<file path="src/rtl/fir_mac_ctrl.sv">
// fir_mac_ctrl: sequencing FSM for a single-MAC FIR datapath.
// Per sample: shift it into the delay line and clear the accumulator,
// then run one MAC per tap until the datapath tap counter carries, then
// hold the finished result until downstream takes it.
// An abort abandons the current computation. If the tap counter was left
// mid-count, it is stepped back to zero before the next sample is accepted.
// Optional build macro FIR_MAC_CTRL_STATS_EN adds the sample_count and
// abort_count statistics outputs.
module fir_mac_ctrl #(
    parameter int coefnum    = 64,
    parameter int logcoefnum = 6
) (
    input  logic        clock,
    input  logic        reset,
    input  logic        in_valid,
    output logic        in_ready,
    output logic        out_valid,
    input  logic        out_ready,
    input  logic        abort,
    input  logic        cnt_co,
    output logic        load,
    output logic        clr_res,
    output logic        loadres,
    output logic        cnt_en,
    output logic        busy
`ifdef FIR_MAC_CTRL_STATS_EN
    ,
    output logic [15:0] sample_count,
    output logic [7:0]  abort_count
`endif
);

    // The tap counter lives in the datapath; its width must cover every tap.
    generate
        if (logcoefnum != $clog2(coefnum)) begin : g_bad_width
            $error("fir_mac_ctrl: logcoefnum must equal clog2(coefnum)");
        end
    endgenerate

    typedef enum logic [1:0] {
        IDLE  = 2'd0,
        ACCUM = 2'd1,
        DONE  = 2'd2
    } state_t;

    state_t state_q, state_d;
    // Set while IDLE is stepping a half-finished tap count back to zero.
    logic   drain_q, drain_d;

    // State and drain flag registers; reset abandons any work at once.
    always_ff @(posedge clock or negedge reset) begin
        if (!reset) begin
            state_q <= IDLE;
            drain_q <= 1'b0;
        end else begin
            state_q <= state_d;
            drain_q <= drain_d;
        end
    end

    // Next-state and output decode. IDLE outputs are also gated by the
    // reset input so everything reads 0 while reset is held.
    always_comb begin
        state_d   = state_q;
        drain_d   = drain_q;
        in_ready  = 1'b0;
        out_valid = 1'b0;
        load      = 1'b0;
        clr_res   = 1'b0;
        loadres   = 1'b0;
        cnt_en    = 1'b0;
        busy      = 1'b0;
        case (state_q)
            IDLE: begin
                if (drain_q) begin
                    // Keep the accumulator cleared and run the counter
                    // until its carry cycle, after which it sits at zero.
                    busy    = 1'b1;
                    clr_res = 1'b1;
                    cnt_en  = 1'b1;
                    if (cnt_co) begin
                        drain_d = 1'b0;
                    end
                end else begin
                    in_ready = reset;
                    if (reset && in_valid) begin
                        load    = 1'b1;
                        clr_res = 1'b1;
                        state_d = ACCUM;
                    end
                end
            end
            ACCUM: begin
                busy = 1'b1;
                if (abort) begin
                    // Counter is left at the current tap; drain it.
                    clr_res = 1'b1;
                    state_d = IDLE;
                    drain_d = 1'b1;
                end else begin
                    loadres = 1'b1;
                    cnt_en  = 1'b1;
                    if (cnt_co) begin
                        state_d = DONE;
                    end
                end
            end
            DONE: begin
                busy = 1'b1;
                if (abort) begin
                    // Counter already wrapped to zero on the last tap,
                    // so only the result has to be discarded.
                    clr_res = 1'b1;
                    state_d = IDLE;
                end else begin
                    out_valid = 1'b1;
                    if (out_ready) begin
                        state_d = IDLE;
                    end
                end
            end
            default: begin
                state_d = IDLE;
                drain_d = 1'b0;
            end
        endcase
    end

`ifdef FIR_MAC_CTRL_STATS_EN
    logic [15:0] sample_count_q;
    logic [7:0]  abort_count_q;
    logic        abort_take;

    assign abort_take   = abort && ((state_q == ACCUM) || (state_q == DONE));
    assign sample_count = sample_count_q;
    assign abort_count  = abort_count_q;

    // Completed-result counter wraps; abort counter sticks at its maximum.
    always_ff @(posedge clock or negedge reset) begin
        if (!reset) begin
            sample_count_q <= 16'd0;
            abort_count_q  <= 8'd0;
        end else begin
            if (out_valid && out_ready) begin
                sample_count_q <= sample_count_q + 16'd1;
            end
            if (abort_take && (abort_count_q != 8'hFF)) begin
                abort_count_q <= abort_count_q + 8'd1;
            end
        end
    end
`endif

endmodule

</file>
<file path="config.mk">
export PLATFORM = ihp-sg13g2
export DESIGN_NAME = fir_mac_ctrl
export DESIGN_NICKNAME = d
export VERILOG_FILES = /design/src/rtl/fir_mac_ctrl.sv
export SDC_FILE = /design/constraint.sdc
export NUM_CORES = 1
export LEC_CHECK = 0
export BUFFER_PORTS_ARGS = -buffer_cell sg13g2_buf_2
export CAP_MARGIN = 20
export CORE_AREA = 20 20 83 86
export CTS_BUF_LIST = sg13g2_buf_4 sg13g2_buf_8 sg13g2_buf_16
export CTS_CLUSTER_DIAMETER = 40
export DETAILED_ROUTE_END_ITERATION = 8
export DIE_AREA = 0 0 103 106
export PLACE_DENSITY = 0.3
export SLEW_MARGIN = 25
export SYNTH_ARGS = -nofsm -noshare
export SYNTH_HDL_FRONTEND = slang
export SYNTH_SLANG_ARGS = --single-unit
</file>
<file path="constraint.sdc">
create_clock -name clock -period 1.2 [get_ports clock]
set_clock_uncertainty 0.05 [all_clocks]
set_input_delay 0.12 -clock clock [delete_from_list [all_inputs] [get_ports clock]]
set_output_delay 0.12 -clock clock [all_outputs]
set_load 0.02 [all_outputs]
</file>
======== Yosys cells after proc, flatten, opt, wreduce, memory -nomap -nowiden ========
Cells that the tools add are included.
storage, ports and cells
  flip-flop bits (word level) ............. 3
  bits of input ports ..................... 6
  output and inout port bits .............. 7
cells by class
  equality and inequality tests ........... 7
  muxes and demuxes ....................... 25
  bitwise gates (word level) .............. 1
  reductions and logical operators ........ 5
operator list
  kind                  number
  $mux W1               14
  $mux W2               6
  $ne A2 B2 Y1 const B  3
  $ne A3 B3 Y1 const B  2
  $pmux W1 S2           3
  $pmux W2 S3           1
  $reduce_and A4 Y1     1
  $pmux W1 S3           1
  $eq A2 B1 Y1 const B  1
  $eq A2 B2 Y1 const B  1
  $logic_not A2 Y1      1
  $reduce_and A2 Y1     1
  $reduce_or A2 Y1      1
  $logic_and A1 B1 Y1   1
  $not A1 Y1            1

======== Depth between registers and ports, before layout ========
Gate-level depths: netlist (run 1).
  depth in word-level cells ............... 4
  mapped depth ............................ 4

======== Worst setup path after synthesis (run 1) ========
OpenSTA, ideal clock, no wires.
  path kind ............................... register to output
  from .................................... reg state_q[0]
  to ...................................... out load
  data arrival time ....................... 572 ps
  data required time ...................... 1,030 ps
  slack ................................... 458 ps
  cell stages (with the launch flop) ...... 4
  buffers on the path ..................... 1
  cell sequence ........................... dfrbpq_1 -> buf_16 -> nor3_2 -> and3_1
on the way
  longest elaborated chain between the ends .. 2
RTL lines
  item                    RTL line  RTL
  from (decl)             46        state_t state_q, state_d;
  from (signal assigned)  56        state_q <= state_d;
  $logic_not A2 Y1        73        case (state_q)
  $mux W1                 73
  to (decl)               21        output logic load,
No other way between the ends.

======== Worst setup path in the final report (run 1) ========
  from .................................... reg state_q[1]
  to ...................................... out clr_res
on the way
  longest elaborated chain between the ends .. 3
  elaborated cells on any way between the ends .. 5
RTL lines
  item                                                 RTL line  RTL
  $eq A2 B2 Y1 / $eq A2 B1 Y1 (equally long branches)  73
  $reduce_or A2 Y1 (no line)                           n/a
  $pmux W1 S2 (*)                                      73
  to (decl)                                            22        output logic clr_res,
Mark *: on every way between the ends. The rest lies on a longest branch, timed or not.

==> qor.yml, run 1 <==
run_status:
  run_status: "complete, no violations"
detailed_routing:
  drc_errors: 0
  drt_iter0_drc: 12
  wl_per_cell_um: 23.1
  drt_first_pass_iters: 2
  routed_via_density: 5.06
  route.vias.total: 238
  routed_wl_um: 1090
  drtAntennaViolNets: 0
worst_setup_path:
  worst-endpoint-arrival_ps: 860
  critPathTopFamily: "buffers and inverters"
  critPathRequiredTime_ps: 1030
  cp_num_cells: 4
  worstSetupPathType: "reg2out"
  path_max_fanout: 8
  critical_path.cell_chain: "buf_1, xor2_1, a21o_1, buf_2"
  critical_path.max_stage_delay_ps: 200
  cp-start-kind: "register"
  cp_num_buf_inv: 2
  crit_path_top_delay_cell: "sg13g2_dfrbpq_1"
  critical_path.endpoint_type: "primary output"
  reg2regPathDepth: 4
clock_network:
  worst_skew_pair.late_latency_ps: 150
  cts_setup_buffers: 0
  cts_tree: "built"
  hold_fix_buffers_at_cts: 0
  post_cts.resized_instances: 0
  htree_levels: 1
  clockBufferDepth: 2
  clkSlewWorstSetupHoldPaths_ps: 30
  cts_made_buffers: 3
  clkSinkCount: 3
  clk_root_buffer_cell: "sg13g2_buf_4"
logic_synthesis:
  netlist_area_um2: 494
  yosys_warnings: 1
  synth_cell_types: 18
  yosysTopAreaCell: "sg13g2_dfrbpq_1"
  post_synth.cell_area_avg_um2: 15.9
  synth_fp_nets: 37
  post_synth_inst_count: 31
  synth_largest_type_area_fraction: 0.298
  yosysSeqAreaShare: 0.298
  yosys_register_bits: 3
  ys_top_cells_by_area: "sg13g2_dfrbpq_1, sg13g2_buf_16, sg13g2_a21oi_1, sg13g2_nor2_1, sg13g2_nand2b_1"
pwr:
  switching_share_of_total_power: 0.247
  seqPwrFrac: 0.416
  power.static_leakage_nw: 200
  power_per_cell_area_nw_per_um2: 662
  power.total_w: 0.000381
  power.switching_w: 0.0000940
  vdd_ir_drop_max_uv: 1220
  comb_power_share: 0.252
  clockPowerShare: 0.333
  power.internal_w: 0.000286
min_path:
  hp-class: "in2reg"
  hold_path_depth: 2
timing:
  achievable-frequency_mhz: 971
  finalCritPeriodShare: 0.858
  setup_viol: 0
  timing_worst_slew_pin_value_ps: 145
  slew_violations: 0
  finalHoldViolations: 0
  finalCriticalPeriod_ps: 1030
  fanout_violations: 0
  slew-limit-headroom: 0.942
  final.setup.tns_ps: 0
  rsz0062_at_grt: "false"
final_layout:
  final_common_cell: "sg13g2_buf_2"
  area_overhead_vs_synth_pct: 16.5
  finish.utilization: 0.152
  layout.cells.most_common_list: "sg13g2_buf_2, sg13g2_nor2_1, sg13g2_a21oi_1"
  fin_nets: 54
  diodes: 0
  layout-drive-gt1-share: 0.362
global_route:
  grt_remaining_overflow: 0
  grt_first_pass_wirelength_um: 1600
  grt_start_max_net_pins: 9
  antenna_found_initial: 0
  overall_global_routing_usage: 0.0151
  via_count_of_the_first_global_routing_pass: 258
placed_design:
  hpwlAfterDp_um: 888
  place_congestion: 0.492
  port-buffer-count: 12
job:
  drv.max_cap_violation_count: 0
die:
  dieArea_um2: 10900
  dieWidth_um: 103
  row_count: 16
  i_o_pin_count: 13
  start_util: 0.131
  die_height_um: 106
  tap-cell-count: 0
  design.core.area_um2: 3770
## path summary, 6_finish.rpt
check	slack [ps]	startpoint	end
max in group asynchronous	930	reset	drain_q$_DFFE_PN0P_
worst min-delay path	70	abort	state_q[1]$_DFFE_PN0P_
worst min register to register	320	state_q[0]$_DFFE_PN0P_	drain_q$_DFFE_PN0P_
worst max register to register	370	state_q[0]$_DFFE_PN0P_	state_q[1]$_DFFE_PN0P_
worst max-delay path	170	state_q[1]$_DFFE_PN0P_	clr_res
min in group asynchronous	150	reset	state_q[1]$_DFFE_PN0P_
## cell usage after synthesis
| cell | instances |
|---|---|
| sg13g2_a21oi_1 | 4 |
| sg13g2_nor2_1 | 4 |
| sg13g2_dfrbpq_1 | 3 |
| sg13g2_nand2b_1 | 3 |
| sg13g2_buf_16 | 2 |
| sg13g2_nor2b_1 | 2 |
| sg13g2_o21ai_1 | 2 |
| sg13g2_a21o_1 | 1 |
| sg13g2_and2_1 | 1 |
| sg13g2_and3_1 | 1 |
| sg13g2_nand2_1 | 1 |
| sg13g2_nand2b_2 | 1 |
| sg13g2_nand3_1 | 1 |
| sg13g2_nand3b_1 | 1 |
| sg13g2_nor3_1 | 1 |
| sg13g2_nor3_2 | 1 |
| sg13g2_or2_1 | 1 |
| sg13g2_xor2_1 | 1 |
## layer usage
| layer | wire, µm | GRT usage |
|---|---|---|
| Metal3 | 482 | 0.0273 |
| Metal5 | 0 | 0 |
| Metal4 | 0 | 0 |
| Metal2 | 604 | 0.0340 |
## cells by family after synthesis
kind of cell,count (synthesis),share of synthesized area
AOI/OAI and AO/OA,7,0.136
xor gates and xnor gates,1,0.0294
buffers and inverters,2,0.184
DFF,3,0.298
and+or+nand+nor,18,0.353
## power by group through the flow
stage	logic, W	clock network, W	registers (W)
2_1_floorplan	0.0000824	0	0.000156
3_3_place_gp	0.0000992	0	0.000160
3_5_place_dp	0.0000980	0	0.000159
4_1_cts	0.0000985	0.000129	0.000158
5_1_grt	0.000105	0.000137	0.000159
6_report	0.0000959	0.000127	0.000158
## flip-flops by register name, summed over array words and instances (netlist names)
signal   count
drain_q      1
state_q      2
## final cells by class
| type | count | area [µm²] |
|---|---|---|
| Clock buffer | 3 | 43.5 |
| Clock inverter | 1 | 5.44 |
| Fill cell | 293 | 3200 |
| Multi-Input combinational cell | 26 | 256 |
| Sequential cell | 3 | 147 |
| Timing Repair Buffer | 14 | 123 |
## worst register-to-register path, stage by stage (launching register included)
cell             delay [ps]
sg13g2_dfrbpq_1         240
sg13g2_buf_1            130
sg13g2_nand2b_1         110
sg13g2_o21ai_1           90
sg13g2_nor2b_1          100
## per-stage QoR
step / area [µm²] / instances / setup WS, ps / hold slack (ps)
floorplan: 494 / 31 / 458 / 123
global placement: 526 / 43 / 341 / 234
detailed placement: 526 / 43 / 340 / 227
CTS: 575 / 47 / 161 / 65.8
global route: 575 / 47 / 107 / 81.9
finish: 575 / 47 / 170 / 66.4
Power figures use the tool's default switching activity.
==> run 2, diff against run 1 <==
--- a/config.mk
+++ b/config.mk
@@ -13,6 +13,7 @@
 export DETAILED_ROUTE_END_ITERATION = 8
 export DIE_AREA = 0 0 103 106
 export PLACE_DENSITY = 0.3
+export SETUP_SLACK_MARGIN = 0.5
 export SLEW_MARGIN = 25
 export SYNTH_ARGS = -nofsm -noshare
 export SYNTH_HDL_FRONTEND = slang
==> constraint.sdc (replaced) <==
create_clock -name clock -period 1.25 [get_ports clock]
set_clock_uncertainty 0.05 [all_clocks]
set_input_delay 0.125 -clock clock [delete_from_list [all_inputs] [get_ports clock]]
set_output_delay 0.125 -clock clock [all_outputs]
set_load 0.02 [all_outputs]
==> qor.yml, run 2 (synthesis results as in run 1) <==
final_layout:
  diodes: 0  # unchanged
  fin_nets: 62  # +15%
  multi_input_comb_area_um2: 269  # +5.0%
  finish.utilization: 0.186  # +0.0332
  seq_area_um2: 152  # +3.7%
  layout.cells.most_common_list: "sg13g2_buf_2, sg13g2_buf_1, sg13g2_a21oi_1"
  largest_register_ff_count: 2  # unchanged
  reg.largest.list: "state_q (2), drain_q (1)"
  final_common_cell: "sg13g2_buf_2"
  largest_register: "state_q"
  area_overhead_vs_synth_pct: 41.9
  layout.filler_cells: 285  # -2.7%
  layout-drive-gt1-share: 0.473  # +0.111
detailed_routing:
  wl_per_cell_um: 22.2  # -4.1%
  routed_via_density: 5.11  # +0.89%
  drt_first_pass_iters: 4  # +2
  drt_iter0_drc: 11  # -1
  drtAntennaViolNets: 0  # unchanged
  route.vias.total: 281  # +18%
  routed_wl_um: 1220  # +12%
  drc_errors: 0  # unchanged
global_route:
  grt_start_max_net_pins: 8  # -1
  grt_first_pass_wirelength_um: 1710  # +6.8%
  antenna_found_initial: 0  # unchanged
  overall_global_routing_usage: 0.0159  # +0.000771
  via_count_of_the_first_global_routing_pass: 267  # +3.5%
  grt_remaining_overflow: 0  # unchanged
timing:
  setup_viol: 0  # unchanged
  fanout_violations: 0  # unchanged
  rsz0062_at_grt: "true"
  slew_violations: 0  # unchanged
  final.setup.tns_ps: 0  # unchanged
  slew-limit-headroom: 0.956  # +0.0143
  finalCriticalPeriod_ps: 926
  timing_worst_slew_pin_value_ps: 109  # -35.8 ps
  finalCritPeriodShare: 0.741
  finalHoldViolations: 0  # unchanged
  achievable-frequency_mhz: 1080
worst_setup_path:
  cp_num_buf_inv: 2  # unchanged
  cp-start-kind: "register"
  critical_path.cell_chain: "buf_8, nand2b_1, a21oi_1, buf_2"
  worst-endpoint-arrival_ps: 750  # -110 ps
  critical_path.endpoint_type: "primary output"
  critPathRequiredTime_ps: 1080  # +50 ps
  worstSetupPathType: "reg2out"
  crit_path_top_delay_cell: "sg13g2_dfrbpq_2"
  critPathTopFamily: "flip-flops"
  crit-reg2reg-launch: "state_q[0]$_DFFE_PN0P_"
  critical_path.max_stage_delay_ps: 220  # +20 ps
  path_max_fanout: 6  # -2
  worstSetupStartpoint: "state_q[0]$_DFFE_PN0P_"
die:
  tap-cell-count: 0  # unchanged
  start_util: 0.131  # unchanged
  i_o_pin_count: 13  # unchanged
  die_height_um: 106  # unchanged
  row_count: 16  # unchanged
  dieWidth_um: 103  # unchanged
  dieArea_um2: 10900  # unchanged
  design.core.area_um2: 3770  # unchanged
pwr:
  power.total_w: 0.000404  # +6.2%
  power.static_leakage_nw: 195  # -2.5%
  vdd_ir_drop_max_uv: 5850  # +380%
  power_per_cell_area_nw_per_um2: 577  # -13%
min_path:
  hp-class: "in2reg"
  worstHoldStart: "abort"
clock_network:
  clockBufferDepth: 2  # unchanged
  hold_fix_buffers_at_cts: 0  # unchanged
  clkSlewWorstSetupHoldPaths_ps: 30  # about the same
  worst_skew_pair.late_latency_ps: 160  # about the same
  htree_levels: 1  # unchanged
  cts_made_buffers: 3  # unchanged
  clkSinkCount: 3  # unchanged
  cts_tree: "built"
  clk_root_buffer_cell: "sg13g2_buf_4"
placed_design:
  hpwlAfterDp_um: 888  # unchanged
  place_congestion: 0.492  # unchanged
  port-buffer-count: 12  # unchanged
run_status:
  run_status: "complete, no violations"
job:
  drv.max_cap_violation_count: 0  # unchanged
[run 2: worst paths after layout]
| kind | end | slack [ps] | depth (start not counted) |
|---|---|---|---|
| max | cnt_en | 320 | 4 |
| min reg2reg | state_q[0]$_DFFE_PN0P_ | 330 | 3 |
| max in group asynchronous | drain_q$_DFFE_PN0P_ | 970 | 1 |
| min in group asynchronous | state_q[1]$_DFFE_PN0P_ | 150 | 1 |
| max reg2reg | state_q[1]$_DFFE_PN0P_ | 480 | 4 |
| min | state_q[1]$_DFFE_PN0P_ | 70 | 2 |
[run 2: through the flow]
step,hold WS [ps],area (µm²),setup slack (ps),cells
5_1_grt,84.6,700,257,55
2_1_floorplan,128,494,503,31
3_5_place_dp,232,526,385,43
3_3_place_gp,239,526,386,43
6_report,74.3,700,324,55
4_1_cts,71.4,642,327,51
[run 2: metal layers]
layer	global-route usage	routed length (µm)	share of wire
Metal2	0.0377	683	0.56
Metal3	0.0273	530	0.43
Metal4	0	5	0.0041
Metal5	0	0	0
[run 2: final cells by class]
type	instances	share of cell area
multi-input cells	26	0.383
flip-flops and latches	3	0.218
repair buffers	22	0.329
clock buffers	3	0.0622
clock inverters	1	0.00777
[run 2: what timing repair did]
action,CTS,global route
pin swaps,3,3
gates resized for setup,8,4
setup buffers,4,4
endpoints found under the setup margin,10,9
[run 2: worst register-to-register path, stage delays in order, from the launching register on]
cell and delay [ps]:
sg13g2_dfrbpq_2 220, sg13g2_buf_8 90, sg13g2_nand2b_2 110, sg13g2_o21ai_1 80, sg13g2_nor2b_1 100
[run 2: where the power goes]
| group | switching (W) | total [W] | internal (W) |
|---|---|---|---|
| combinational | 0.0000568 | 0.000126 | 0.0000688 |
| sequential | 0.00000945 | 0.000154 | 0.000145 |
| clock | 0.0000350 | 0.000125 | 0.0000894 |
==> run 3, diff against run 2 <==
--- a/config.mk
+++ b/config.mk
@@ -5,6 +5,7 @@
 export SDC_FILE = /design/constraint.sdc
 export NUM_CORES = 1
 export LEC_CHECK = 0
+export ABC_AREA = 1
 export BUFFER_PORTS_ARGS = -buffer_cell sg13g2_buf_2
 export CAP_MARGIN = 20
 export CORE_AREA = 20 20 83 86
==> constraint.sdc (replaced) <==
create_clock -name clock -period 0.9 [get_ports clock]
set_clock_uncertainty 0.05 [all_clocks]
set_input_delay 0.09 -clock clock [delete_from_list [all_inputs] [get_ports clock]]
set_output_delay 0.09 -clock clock [all_outputs]
set_load 0.02 [all_outputs]
==> qor.yml, run 3 <==
run_status:
  run_status: "complete, no violations"
detailed_routing:
  drt_first_pass_iters: 2  # -2
  route.vias.total: 307  # +9.3%
  drt_iter0_drc: 6  # -5
  routed_wl_um: 1300  # +6.3%
  routed_via_density: 4.32  # -15%
  drc_errors: 0  # unchanged
  wl_per_cell_um: 18.3  # -18%
  drtAntennaViolNets: 0  # unchanged
logic_synthesis:
  yosysSeqAreaShare: 0.324  # +0.0262
  synth_cell_types: 14  # -4
  post_synth_most_frequent_cells: "sg13g2_nand2_1, sg13g2_nor2_1, sg13g2_inv_1"
  synthFlopType: "sg13g2_dfrbpq_1"
  ys_top_cells_by_area: "sg13g2_dfrbpq_1, sg13g2_nand2_1, sg13g2_nor2_1, sg13g2_inv_1, sg13g2_nor2_2"
  synth_largest_type_area_fraction: 0.324  # +0.0262
  yosys_register_bits: 3  # unchanged
  netlist_area_um2: 454  # -8.1%
  post_synth.cell_area_avg_um2: 11.1  # -31%
  post_synth_inst_count: 41  # +32%
  synth_fp_nets: 47  # +27%
  yosys_warnings: 1  # unchanged
  yosysTopAreaCell: "sg13g2_dfrbpq_1"
worst_setup_path:
  cp-start-kind: "register"
  path_max_fanout: 3  # -3
  worst-endpoint-arrival_ps: 750  # about the same
  worstSetupPathType: "reg2out"
  worstSetupStartpoint: "state_q[1]$_DFFE_PN0P_"
  crit-reg2reg-launch: "state_q[1]$_DFFE_PN0P_"
  timing.rr.end: "drain_q$_DFFE_PN0P_"
  crit_path_top_delay_cell: "sg13g2_dfrbpq_2"
  critical_path.cell_chain: "inv_4, nor2_2, inv_2, nand2_2, inv_2, o21ai_1, buf_2"
  critPathTopFamily: "buffers and inverters"
  critical_path.endpoint_type: "primary output"
  r2r_setup_slack_ps: 30  # -450 ps
  critPathMostFrequentCell: "sg13g2_inv_2"
  cp_num_buf_inv: 4  # +2
  critical_path.max_stage_delay_ps: 200  # -20 ps
  reg2regPathDepth: 10  # +6
  critPathRequiredTime_ps: 760  # -320 ps
placed_design:
  placed_area_um2: 595  # +13%
  worst_slack_after_detailed_placement_ps: 138  # -247 ps
  place_congestion: 0.478  # -2.8%
  hpwlAfterDp_um: 999  # +12%
  port-buffer-count: 12  # unchanged
die:
  dieWidth_um: 103  # unchanged
  design.core.area_um2: 3770  # unchanged
  tap-cell-count: 0  # unchanged
  dieArea_um2: 10900  # unchanged
  i_o_pin_count: 13  # unchanged
  die_height_um: 106  # unchanged
  row_count: 16  # unchanged
  start_util: 0.120  # -0.0106
timing:
  slew_violations: 0  # unchanged
  worst_slack_ps: 12.7  # -311 ps
  finalCritPeriodShare: 0.986
  finalCriticalPeriod_ps: 887
  achievable-frequency_mhz: 1130
  rsz0062_at_grt: "true"
  slew-limit-headroom: 0.957  # about the same
  setup_viol: 0  # unchanged
  fanout_violations: 0  # unchanged
  timing_worst_slew_pin_value_ps: 109  # -0.423 ps
  timing.hold.ws_ps: 99.8  # +25.4 ps
  finalHoldViolations: 0  # unchanged
clock_network:
  htree_levels: 1  # unchanged
  clk_root_buffer_cell: "sg13g2_buf_4"
  cts_tree: "built"
  clockBufferDepth: 2  # unchanged
  worst_skew_pair.late_latency_ps: 150  # about the same
  cts_made_buffers: 3  # unchanged
  clkSlewWorstSetupHoldPaths_ps: 30  # about the same
  clkSinkCount: 3  # unchanged
  hold_fix_buffers_at_cts: 0  # unchanged
final_layout:
  largest_register_ff_count: 2  # unchanged
  fin_nets: 78  # +26%
  diodes: 0  # unchanged
  finish.utilization: 0.217  # +0.0317
  layout-drive-gt1-share: 0.549  # +0.0766
  reg.largest.list: "state_q (2), drain_q (1)"
  stdcell_area_um2: 820  # +17%
  layout.cells.most_common_list: "sg13g2_buf_2, sg13g2_buf_1, sg13g2_nor2_2, sg13g2_inv_2, sg13g2_nand2_1"
  largest_register: "state_q"
  area_overhead_vs_synth_pct: 80.8
pwr:
  power_per_cell_area_nw_per_um2: 1370  # +140%
  power.static_leakage_nw: 186  # -4.6%
  vdd_ir_drop_max_uv: 5990  # +2.4%
  power.total_w: 0.00112  # +180%
global_route:
  overall_global_routing_usage: 0.0182  # +0.00231
  grt_first_pass_wirelength_um: 2080  # +22%
  via_count_of_the_first_global_routing_pass: 341  # +28%
  antenna_found_initial: 0  # unchanged
  grt_start_max_net_pins: 7  # -1
  grt_remaining_overflow: 0  # unchanged
job:
  drv.max_cap_violation_count: 0  # unchanged
min_path:
  hp-class: "in2async"
## run 3: per-stage QoR
stage | instances | TNS (ps)
5_1_grt | 71 | -174
4_1_cts | 71 | 0
6_report | 71 | 0
3_5_place_dp | 54 | 0
2_1_floorplan | 41 | 0
3_3_place_gp | 54 | 0
## run 3: cell type report
| cell class | count | area [µm²] |
|---|---|---|
| repair buffers | 26 | 274 |
| flip-flops and latches | 3 | 152 |
| inverters | 10 | 79.8 |
| clock inverters | 1 | 5.44 |
| multi-input cells | 28 | 265 |
| clock buffers | 3 | 43.5 |
| fillers | 295 | 2950 |
## run 3: worst max-delay path by stage
stage                         end  cells past startpoint  slack [ps]
final                     clr_res                      7          10
after global routing      clr_res                      7         -50
after CTS                 clr_res                      7           6
after detailed placement  clr_res                      5         140
after global placement    clr_res                      5         120
after floorplan           clr_res                      6         190
## run 3: cell families after synthesis
family                 count (synthesis)  share of synthesized area
AOI/OAI and AO/OA                      4                     0.0880
buffers and inverters                 10                      0.144
DFF                                    3                      0.324
and+or+nand+nor                       24                      0.444
## run 3: where the power goes
part	total [W]	switching [W]	internal (W)
Combinational	0.000658	0.000324	0.000334
Clock	0.000168	0.0000439	0.000124
Sequential	0.000294	0.0000350	0.000259
Total	0.00112	0.000403	0.000717
## run 3: repair_timing
action,in CTS,in global routing
hold endpoints to repair,0,0
resized for setup,9,3
setup buffers,13,0
endpoints found under the setup margin,10,10
gates cloned,0,0
pin swaps,4,3
## run 3: routing by layer
layer	vias to the layer above	GRT usage	wire (µm)	share of wire
Metal4	0	0	0	0
Metal2	121	0.0501	852	0.66
Metal1	186	-	-	-
Metal5	-	0	0	0
Metal3	0	0.0263	444	0.34
